==> config.mk <==
export PLATFORM = ihp-sg13g2
export DESIGN_NAME = program_loader
export DESIGN_NICKNAME = d
export VERILOG_FILES = /design/src/rtl/program_loader.sv
export SDC_FILE = /design/constraint.sdc
export NUM_CORES = 1
export LEC_CHECK = 0
export ABC_CLOCK_PERIOD_IN_PS = 1500
export BUFFER_PORTS_ARGS = -buffer_cell sg13g2_buf_2
export CAP_MARGIN = 15
export CORE_ASPECT_RATIO = 2
export CORE_MARGIN = 24
export CORE_UTILIZATION = 55
export DETAILED_ROUTE_END_ITERATION = 8
export GPL_TIMING_DRIVEN = 0
export PLACE_DENSITY_LB_ADDON = 0.15
export SYNTH_ARGS = -nofsm -noshare
export SYNTH_HDL_FRONTEND = slang
export SYNTH_SLANG_ARGS = --single-unit
==> constraint.sdc <==
create_clock -name clk -period 1.5 [get_ports clk]
set_clock_uncertainty 0.05 [all_clocks]
set_input_delay 0.15 -clock clk [delete_from_list [all_inputs] [get_ports clk]]
set_output_delay 0.15 -clock clk [all_outputs]
set_load 0.01 [all_outputs]
==> src/rtl/program_loader.sv <==
// Writer side of the instruction store: takes a length/bytes/checksum frame,
// writes the bytes from address 0, pads the rest with NOP and releases the CPU on success.
module program_loader #(
  parameter int ADDR_W = 4,
  parameter int DATA_W = 8,
  parameter int DEPTH  = 16
) (
  input  logic              clk,
  input  logic              rst_n,
  input  logic              start,
  input  logic              in_valid,
  input  logic [DATA_W-1:0] in_data,
  output logic              in_ready,
  output logic              wr_en,
  output logic [ADDR_W-1:0] wr_addr,
  output logic [DATA_W-1:0] wr_data,
  output logic              cpu_hold,
  output logic              done,
  output logic              error
);

  typedef enum logic [2:0] {
    S_IDLE,
    S_LEN,
    S_DATA,
    S_CSUM,
    S_FILL,
    S_DONE,
    S_ERR
  } state_t;

  localparam logic [DATA_W-1:0] DEPTH_D  = DATA_W'(DEPTH);
  localparam logic [ADDR_W:0]   LAST_IDX = (ADDR_W + 1)'(DEPTH - 1);

  state_t              state_q, state_d;
  logic [DATA_W-1:0]   len_q, len_d;
  logic [ADDR_W:0]     idx_q, idx_d;
  logic [DATA_W-1:0]   sum_q, sum_d;
  logic                in_ready_q, in_ready_d;
  logic                wr_en_q, wr_en_d;
  logic [ADDR_W-1:0]   wr_addr_q, wr_addr_d;
  logic [DATA_W-1:0]   wr_data_q, wr_data_d;
  logic                cpu_hold_q, cpu_hold_d;
  logic                done_q, done_d;
  logic                error_q, error_d;
  logic                xfer;

  assign xfer = in_valid && in_ready_q;

  always_comb begin
    state_d   = state_q;
    len_d     = len_q;
    idx_d     = idx_q;
    sum_d     = sum_q;
    wr_en_d   = 1'b0;
    wr_addr_d = wr_addr_q;
    wr_data_d = wr_data_q;

    case (state_q)
      S_IDLE, S_DONE, S_ERR: begin
        if (start) begin
          state_d = S_LEN;
          idx_d   = '0;
          sum_d   = '0;
        end
      end
      S_LEN: begin
        if (xfer) begin
          len_d = in_data;
          if (in_data != '0 && in_data <= DEPTH_D) state_d = S_DATA;
          else                                    state_d = S_ERR;
        end
      end
      S_DATA: begin
        if (xfer) begin
          wr_en_d   = 1'b1;
          wr_addr_d = idx_q[ADDR_W-1:0];
          wr_data_d = in_data;
          sum_d     = sum_q + in_data;
          idx_d     = idx_q + 1'b1;
          if (DATA_W'(idx_d) == len_q) state_d = S_CSUM;
        end
      end
      S_CSUM: begin
        if (xfer) begin
          if (in_data != sum_q)      state_d = S_ERR;
          else if (len_q == DEPTH_D) state_d = S_DONE;
          else                       state_d = S_FILL;
        end
      end
      S_FILL: begin
        wr_en_d   = 1'b1;
        wr_addr_d = idx_q[ADDR_W-1:0];
        wr_data_d = '0;
        idx_d     = idx_q + 1'b1;
        if (idx_q == LAST_IDX) state_d = S_DONE;
      end
      default: state_d = S_IDLE;
    endcase

    // Status flags are registered decodes of the next state so done and cpu_hold flip together.
    done_d     = (state_d == S_DONE);
    error_d    = (state_d == S_ERR);
    cpu_hold_d = (state_d != S_DONE);
    in_ready_d = (state_d == S_LEN) || (state_d == S_DATA) || (state_d == S_CSUM);
  end

  always_ff @(posedge clk or negedge rst_n) begin
    if (!rst_n) begin
      state_q    <= S_IDLE;
      len_q      <= '0;
      idx_q      <= '0;
      sum_q      <= '0;
      in_ready_q <= 1'b0;
      wr_en_q    <= 1'b0;
      wr_addr_q  <= '0;
      wr_data_q  <= '0;
      cpu_hold_q <= 1'b1;
      done_q     <= 1'b0;
      error_q    <= 1'b0;
    end else begin
      state_q    <= state_d;
      len_q      <= len_d;
      idx_q      <= idx_d;
      sum_q      <= sum_d;
      in_ready_q <= in_ready_d;
      wr_en_q    <= wr_en_d;
      wr_addr_q  <= wr_addr_d;
      wr_data_q  <= wr_data_d;
      cpu_hold_q <= cpu_hold_d;
      done_q     <= done_d;
      error_q    <= error_d;
    end
  end

  assign in_ready = in_ready_q;
  assign wr_en    = wr_en_q;
  assign wr_addr  = wr_addr_q;
  assign wr_data  = wr_data_q;
  assign cpu_hold = cpu_hold_q;
  assign done     = done_q;
  assign error    = error_q;

endmodule
==> results by stage, run 1 <==
Detailed routing:
- The detailed router finished its first iteration with 134 violations.
- In the routed design, unresolved DRC markers number 0.
- After detailed routing, the number of vias per cell comes to 6.435.
- Detailed routing placed a total of 3.108 mm of wire on Metal3.
- The total number of vias is 2072.
- Summed over all layers, the routed wires come to 8.330 mm.
- After detailed routing, the average wire length per cell comes to 25.87 um.
- For this run, the detailed router's first-pass iteration total came to 4.
- The Metal4 wirelength from detailed routing is 432 um.
- The wire length on Metal2 is 4.789 mm.
- The detail route stage leaves a number of antenna-violating nets equal to 0.

Synth:
- The synthesized netlist occupies a cell area of 4304 um2.
- dfrbpq_1 takes more of the synthesized area than any other cell.
- The mux share of post-synthesis cell area is 0.05059.
- The top flip-flop cell by instance count after synthesis is dfrbpq_1.
- The number of instances in the synthesized netlist is 261.
- In this run, synthesis produced a sequential element count of 41.
- The largest family of logic cells by synthesized area is simple AND/OR/NAND/NOR gates.
- The area share of the largest cell type after synthesis is 0.4667.
- After synthesis, the netlist uses 34 different library cells.
- For this run, the number of Yosys warnings is 1.
- The fraction of synthesized cell area in xor and xnor cells is 0.07083.
- By area the synthesized netlist is led by dfrbpq_1 47%, nand2_1 5.9%, xnor2_1 5.4%.
- The commonest cells after synthesis are 41 x dfrbpq_1, 35 x nand2_1, 21 x o21ai_1.
- The compound-cell area share of the yosys netlist is 0.1442.
- The simple logic cell fraction of the synthesized area is 0.2112.
- For this run, the register share of the synthesized area comes to 0.4667.
- The number of nets in the synthesized netlist is 273.
- The average instance in the mapped netlist occupies 16.49 um2.
- Yosys instantiated no cell more often than dfrbpq_1.

Floorplanning:
- The floorplan step set the die width to 110.6 um.
- The number of rows in the core area is 32.
- 29 I/O pins were placed.
- The core region area is 7548 um2.
- The tapcell count is 0.
- From bottom edge to top edge, the die measures 173.1 um.
- The area enclosed by the die boundary is 19140 um2.
- The initial utilization of the core area, before any placement, comes to 0.5702.

Min path:
- The path with the worst hold slack has its endpoint at wr_data[2]$_DFFE_PN0P_.
- The source of the worst hold timing path is in_data[2].
- Counting instances, the worst hold path has a depth of 3.
- The class of the worst hold path is in2reg.

Place:
- Buffers placed on the I/O ports in this run total 24.
- The routability-driven placement congestion ratio is 0.4832.
- After legalization and detailed placement, the total HPWL measured 6.582 mm.
- The minimum setup slack after placement is -114.9 ps.

Timing:
- The count of endpoints failing hold in the final timing report is 0.
- For this run, the top clock speed supported by timing is 717.0 MHz.
- The final setup slack of the worst path is 105.4 ps.
- Across all hold checks on the routed design, the worst slack comes to 61.62 ps.
- The final number of max-transition violations is 0.
- The worst slew margin relative to its limit is 0.8807.
- The max-fanout violation count is 0.
- For the pin with the worst max-slew slack, the measured transition is 299.2 ps.
- Setup repair after global routing could not meet its margin everywhere.
- The setup total negative slack is 0 ps.
- The part of the cycle the worst path needs is 0.9298.
- The final setup violation count is 0.
- After layout, the minimum clock period comes to 1395 ps.

Status:
- The flow ran to the end, and the final reports show no timing, DRC or antenna violations.

Power and ir drop:
- The power density over cell area is 819.4 nW/um2.
- The worst vdd rail ir drop is 6.061 mV.
- For this design the static power due to leakage is 190.2 nW.

Cells and area:
- At the end of the flow, the number of nets in the layout was 329.
- From synthesis to final layout, the design area changed by 14.46%.
- The number of inserted diodes is 0.
- The final-layout fill cell count is 387.
- The share of post-route cells with drive strength above 1 is 0.2081.
- For this run, the share of the core covered by cells in the final layout is 0.6526.

Worst setup path:
- For the worst setup path, the data required time is 1570 ps.
- Broken down by cell family, the worst path's largest delay share belongs to simple AND/OR/NAND/NOR gates.
- The critical path capture point type is a flop.
- The maximum fanout along the worst path is 8.
- In this run the register-to-register setup slack is 110 ps.
- Walking the worst path, the cells encountered are buf_4 -> buf_2 -> or2_1 -> a22oi_1 -> a21oi_1 -> nor2_1 -> or3_1 -> a221oi_1 -> a21o_1.
- The data arrival at the endpoint of the critical path is 1460 ps.
- The critical register-to-register path endpoint is idx_q[4]$_DFFE_PN0P_.
- The longest individual stage delay on the worst path is 250 ps.
- The count of buffering cells on the critical path with inverters included is 2.
- Measured in cells, the most critical reg-to-reg path has a length of 9.
- STA classifies the critical path startpoint as a flop.
- On the critical path, the stage with the largest delay is an instance of nor2_1.
- In this run the critical register-to-register path is launched from state_q[2]$_DFF_PN0_.
- The critical setup path kind is reg2reg.

CTS:
- The clock tree synthesis step divided the H-tree into 3 levels.
- The maximum count of clock buffers along a single path is 2.
- Clock tree synthesis inserted a total of 9 buffers.
- The cell at the root of the clock tree is buf_4.
- The clock-pin transition on the worst setup and hold timing paths is 40 ps.
- The clock latency reported for the late side of the worst-skew pair is 230 ps.
- The number of sinks on the clock net is 41.
- The TritonCTS clock tree is built.

Global route:
- The number of antenna violations at the first check in global routing came to 0.
- The global-route usage over all layers is 0.06375.
- The global-route wire length before repair is 13.43 mm.
- The number of global-route vias before repair came to 2057.
- Summed over all layers, the global routing overflow is 0.
- The maximum number of pins on one net before global-route repair is 9.

Run:
- The max-cap violation count is 0.
[worst max-delay path by stage]
stage / startpoint / cells after the start / endpoint / slack [ps]
6_report: state_q[2]$_DFF_PN0_ / 9 / idx_q[4]$_DFFE_PN0P_ / 110
5_1_grt: state_q[1]$_DFF_PN0_ / 9 / sum_q[0]$_DFFE_PN0P_ / -3
4_1_cts: state_q[1]$_DFF_PN0_ / 9 / sum_q[0]$_DFFE_PN0P_ / 2
3_5_place_dp: state_q[1]$_DFF_PN0_ / 9 / sum_q[0]$_DFFE_PN0P_ / -110
3_3_place_gp: in_data[4] / 8 / in_ready$_DFF_PN0_ / 100
2_1_floorplan: sum_q[0]$_DFFE_PN0P_ / 7 / sum_q[5]$_DFFE_PN0P_ / 270
[tightest hold or removal path, delay by kind of cell]
kind / cells / cell delay [ps]
AOI/OAI and AO/OA: 1 / 50
buffers and inverters: 1 / 70
and+or+nand+nor: 1 / 40
[cell type report]
class / instances / area (um2) / share of cell area
clock buffers: 9 / 130.6 / 0.02652
clock inverters: 7 / 38.10 / 0.007735
repair buffers: 46 / 419.1 / 0.08508
flip-flops and latches: 41 / 2012 / 0.4085
inverters: 13 / 72.58 / 0.01473
multi-input cells: 194 / 2085 / 0.4232
plain buffers: 12 / 168.7 / 0.03425
[repair_timing]
item | CTS | global route
setup buffers | 2 | 2
gates resized for setup | 3 | 18
hold buffers | 0 | 0
pin swaps | 2 | 7
setup endpoints to repair | 12 | 20
[stage by stage]
stage	power [mW]	instance area, um2	cells
floorplan	3.080	4304	261
global placement	3.416	4521	285
detailed placement	3.501	4652	303
CTS	4.003	4852	321
global route	4.281	4926	322
finish	4.036	4926	322
[cells in the final DEF (no fill, tap or decap), drive strengths merged, types with 5 or more instances in the layout]
cell type,synthesis,routed
a21oi,21,21
xnor2,16,16
nand3,9,9
inv,13,20
nor2,16,16
nor3,10,10
nand4,6,6
mux2,12,12
nor4,6,6
nand2,35,35
nand2b,6,6
xor2,5,5
a21o,12,12
o21ai,21,21
dfrbpq,41,41
buf,13,67
[flip-flops by register name (all words and copies together), names as in the netlist]
signal,cells
cpu_hold,1
done,1
error,1
idx_q,5
in_ready,1
len_q,8
state_q,3
sum_q,8
wr_addr,4
wr_data,8
wr_en,1
[report_power, final]
group          switching (mW)  internal [mW]
logic                   0.702          0.640
registers               0.186           2.02
clock network           0.258          0.234
total                    1.15           2.89
[cells by family (layout without fill, tap and decap cells)]
kind of cell           Yosys count  count (layout)
multiplexers                    12              12
XOR/XNOR                        21              21
buffers and inverters           26              87
AO/OA/AOI/OAI                   60              60
flip-flops                      41              41
AND/OR/NAND/NOR                101             101
[layer usage]
layer   vias to the layer above  track usage  part of all wire
Metal1                     1053            -                 -
Metal2                      960       0.1831              0.57
Metal3                       59      0.08159              0.37
Metal4                        0     0.002188             0.052
Metal5                        -            0                 0
No activity file was read; power rests on OpenSTA's default activity.
==> run 2, diff against run 1 <==
--- a/config.mk
+++ b/config.mk
@@ -8,9 +8,8 @@
 export ABC_CLOCK_PERIOD_IN_PS = 1500
 export BUFFER_PORTS_ARGS = -buffer_cell sg13g2_buf_2
 export CAP_MARGIN = 15
-export CORE_ASPECT_RATIO = 2
 export CORE_MARGIN = 24
-export CORE_UTILIZATION = 55
+export CORE_UTILIZATION = 58
 export DETAILED_ROUTE_END_ITERATION = 8
 export GPL_TIMING_DRIVEN = 0
 export PLACE_DENSITY_LB_ADDON = 0.15
==> constraint.sdc (replaced) <==
create_clock -name clk -period 1.5 [get_ports clk]
set_clock_uncertainty 0.05 [all_clocks]
set_input_delay 0.375 -clock clk [delete_from_list [all_inputs] [get_ports clk]]
set_output_delay 0.375 -clock clk [all_outputs]
set_load 0.01 [all_outputs]
==> run 2 against run 1 <==
First-iteration DRC count decreased by 12%. Critical path depth increased by 1. Fmax decreased by 1.9%. Via count decreased by 2.4%. Wire length decreased by 3.9%. Hold slack improved by 180 ps. Clock power increased by 2%. Final cell count increased by 0.62%. Non-clock buffer count increased by 2. Total power increased by 0.43%. Global-route usage decreased by 0.16 points. Utilization increased by 4.0 points. Critical path type unchanged. Highest routed layer unchanged.
==> results by stage, run 2 (synthesized netlist as in run 1, its figures left out) <==
CTS:
- Counting every sink on the clock net gives 41.
- The number of clock buffers added by TritonCTS is 9.
- In this run the deepest clock path goes through 2 buffers.
- TritonCTS built the clock tree.
- At the later pin of the worst-skew pair, clock insertion delay measures 230 ps.
- The H-tree depth reported by CTS is 3.
- Clock-pin slew was measured on the worst setup and hold paths at 50 ps.
- The total of hold buffers inserted after clock tree synthesis is 0.
- The cell at the root of the clock tree is buf_4.

Detailed routing:
- The DRC violation count after routing is 0.
- After detailed routing, the average wire length per cell comes to 24.70 um.
- The via density per instance is 6.244.
- Wires add up to 8.002 mm.
- The iteration-0 DRC count of the detailed router is 118.
- Before antenna repair, the detailed router went through 4 iterations.
- The number of routed nets with antenna violations is 0.
- Summing over every cut layer, the via total after detailed routing is 2023.

Power and ir drop:
- Across the VDD grid, the largest voltage drop is 4.627 mV.
- The analysis attributes to cell leakage a power of 166.3 nW.
- The total chip power is 4.054 mW.
- The power density over cell area is 819.0 nW/um2.

Min path:
- The class of the worst hold path is reg2reg.

Timing:
- The final number of max-transition violations came to 0.
- The worst slew margin relative to its limit is 0.8983.
- The max-fanout violation count is 0.
- The final setup violation count is 0.
- The tightest hold path in the finished design has a slack of 246.5 ps.
- Counting I/O delays and the setup requirement, the final critical path takes 1422 ps.
- Derived from the worst setup path, the maximum achievable clock frequency is 703.2 MHz.
- The part of the cycle the worst path needs is 0.9481.
- The count of endpoints failing hold in the final timing report is 0.
- For the pin with the worst max-slew slack, the measured transition is 255.0 ps.

Worst setup path:
- The worst setup path startpoint is state_q[2]$_DFF_PN0_.
- The count of buffering cells on the critical path with inverters included is 4.
- The worst setup path is captured at a flop.
- The number of cells traversed by the worst register-to-register path is 10.
- Among all stages on the critical path, the largest delay is contributed by buf_1.
- In this run the number of cells on the critical path is 10.
- Following the worst setup path forward leads to its endpoint at sum_q[2]$_DFFE_PN0P_.
- The critical setup path kind is reg2reg.
- The required time of the critical path is 1570 ps.
- The register-to-register path setup slack is 80 ps.
- In this run the critical register-to-register path is captured at sum_q[2]$_DFFE_PN0P_.
- The kind of start point of the critical path is a flop.
- The kind of cell with the highest combined delay along the critical path is buffers and inverters.
- The signal on the critical path passes through buf_4 -> buf_2 -> nand3b_1 -> nand3_1 -> a21oi_2 -> buf_1 -> nor3_1 -> a21o_1 -> a22oi_1 -> inv_1.
- The origin of the critical flop-to-flop path is state_q[2]$_DFF_PN0_.
- At the worst endpoint, the arrival time is 1490 ps.
- The maximum fanout along the worst path is 8.
- The largest single stage delay on the critical path is 200 ps.

Floorplanning:
- The tapcell count is 0.
- The floorplan has 22 rows.
- For this configuration, the core starts out at a cell density of 0.6023.
- The horizontal die dimension is 134.1 um.
- The number of placed I/O pins is 29.
- The vertical die dimension is 134.1 um.
- After floorplanning, the core was sized to cover 7145 um2.
- The area enclosed by the die boundary is 17990 um2.

Global route:
- In the global route stage, overall resource usage came out at 0.06214.
- The global-route wire length before repair is 12.50 mm.
- The maximum number of pins on one net before global-route repair is 9.
- The number of antenna violations at the first check in global routing came to 0.
- The overflow left after global routing is 0.
- The number of global-route vias before repair is 1964.

Place:
- The count of input and output buffers is 24.
- The placed instances occupy a cell area of 4659 um2.
- The routability-driven placement congestion ratio is 0.4907.
- The wire-length estimate of the detail-placed layout is 6.048 mm.

Status:
- The flow ran to the end, and the final reports show no timing, DRC or antenna violations.

Cells and area:
- The final-layout fill cell count is 349.
- The area added between synthesis and finish is 15.01%.
- The repair_antennas step left the layout with diodes totalling 0.
- In the final layout, the share of cells above drive strength 1 is 0.2006.
- The post-layout instance area is 4950 um2.
- After the last flow step, the layout net total stands at 331.
- Leaving out fill and tap cells, the most frequent cell in the layout is dfrbpq_1.
- The top cell types in the final layout, fill and taps aside, are 41 x dfrbpq_1, 35 x nand2_1, 32 x buf_2.

Run:
- The max-cap violation count is 0.
-- run 2: cell count changes in the layout (fill, tap and decap cells not counted), sizes merged --
cell	change
buf	+2
-- run 2: where the power goes --
group | internal, mW | switching (mW) | total, mW
clock network | 0.235 | 0.270 | 0.505
logic | 0.648 | 0.700 | 1.35
registers | 2.01 | 0.190 | 2.20
total | 2.89 | 1.16 | 4.05
-- run 2: timing repair --
item	CTS	global route
setup buffers	2	3
gates resized for setup	3	18
endpoints found under the setup margin	12	20
pin swaps	2	10
-- run 2: worst reg2reg max path: cells and delay by family, from the launching register on --
family / cells / stage delay, ps
compound gates: 3 / 320
simple gates: 3 / 330
buf+inv: 4 / 440
flops: 1 / 180
-- run 2: how the worst min path moves through the flow --
stage / slack [ps] / depth (start not counted) / to / startpoint
after floorplan: 240 / 2 / idx_q[3]$_DFFE_PN0P_ / idx_q[3]$_DFFE_PN0P_
final: 250 / 2 / wr_data[6]$_DFFE_PN0P_ / wr_data[6]$_DFFE_PN0P_
after global placement: 240 / 2 / wr_data[6]$_DFFE_PN0P_ / wr_data[6]$_DFFE_PN0P_
after global routing: 270 / 2 / wr_data[7]$_DFFE_PN0P_ / wr_data[7]$_DFFE_PN0P_
after detailed placement: 240 / 2 / wr_data[1]$_DFFE_PN0P_ / wr_data[1]$_DFFE_PN0P_
after CTS: 250 / 2 / wr_data[1]$_DFFE_PN0P_ / wr_data[1]$_DFFE_PN0P_
-- run 2: final cells by class --
class / count / area (um2) / area share
Multi-Input combinational cell: 194 / 2081 / 0.4205
Sequential cell: 41 / 2009 / 0.4058
Timing Repair Buffer: 48 / 450.0 / 0.09091
Buffer: 12 / 168.7 / 0.03409
Clock buffer: 9 / 130.6 / 0.02639
Inverter: 13 / 72.58 / 0.01466
Clock inverter: 7 / 38.10 / 0.007698
-- run 2: routing by layer --
metal   wire length [um]  track usage  vias up
Metal1                 -            -     1055
Metal3              3801       0.1032       45
Metal4               142            0        0
Metal5                 0            0        -
Metal2              4057       0.1507      923
-- run 2: through the flow --
stage	setup TNS, ps	instances	util	setup slack (ps)
6_report	0	324	0.6927	77.85
5_1_grt	-20.27	324	0.6927	-12.74
4_1_cts	0	322	0.6788	12.92
3_5_place_dp	-2263	304	0.6521	-206.7
3_3_place_gp	-526.8	285	0.6328	-142.5
2_1_floorplan	0	261	-	71.82
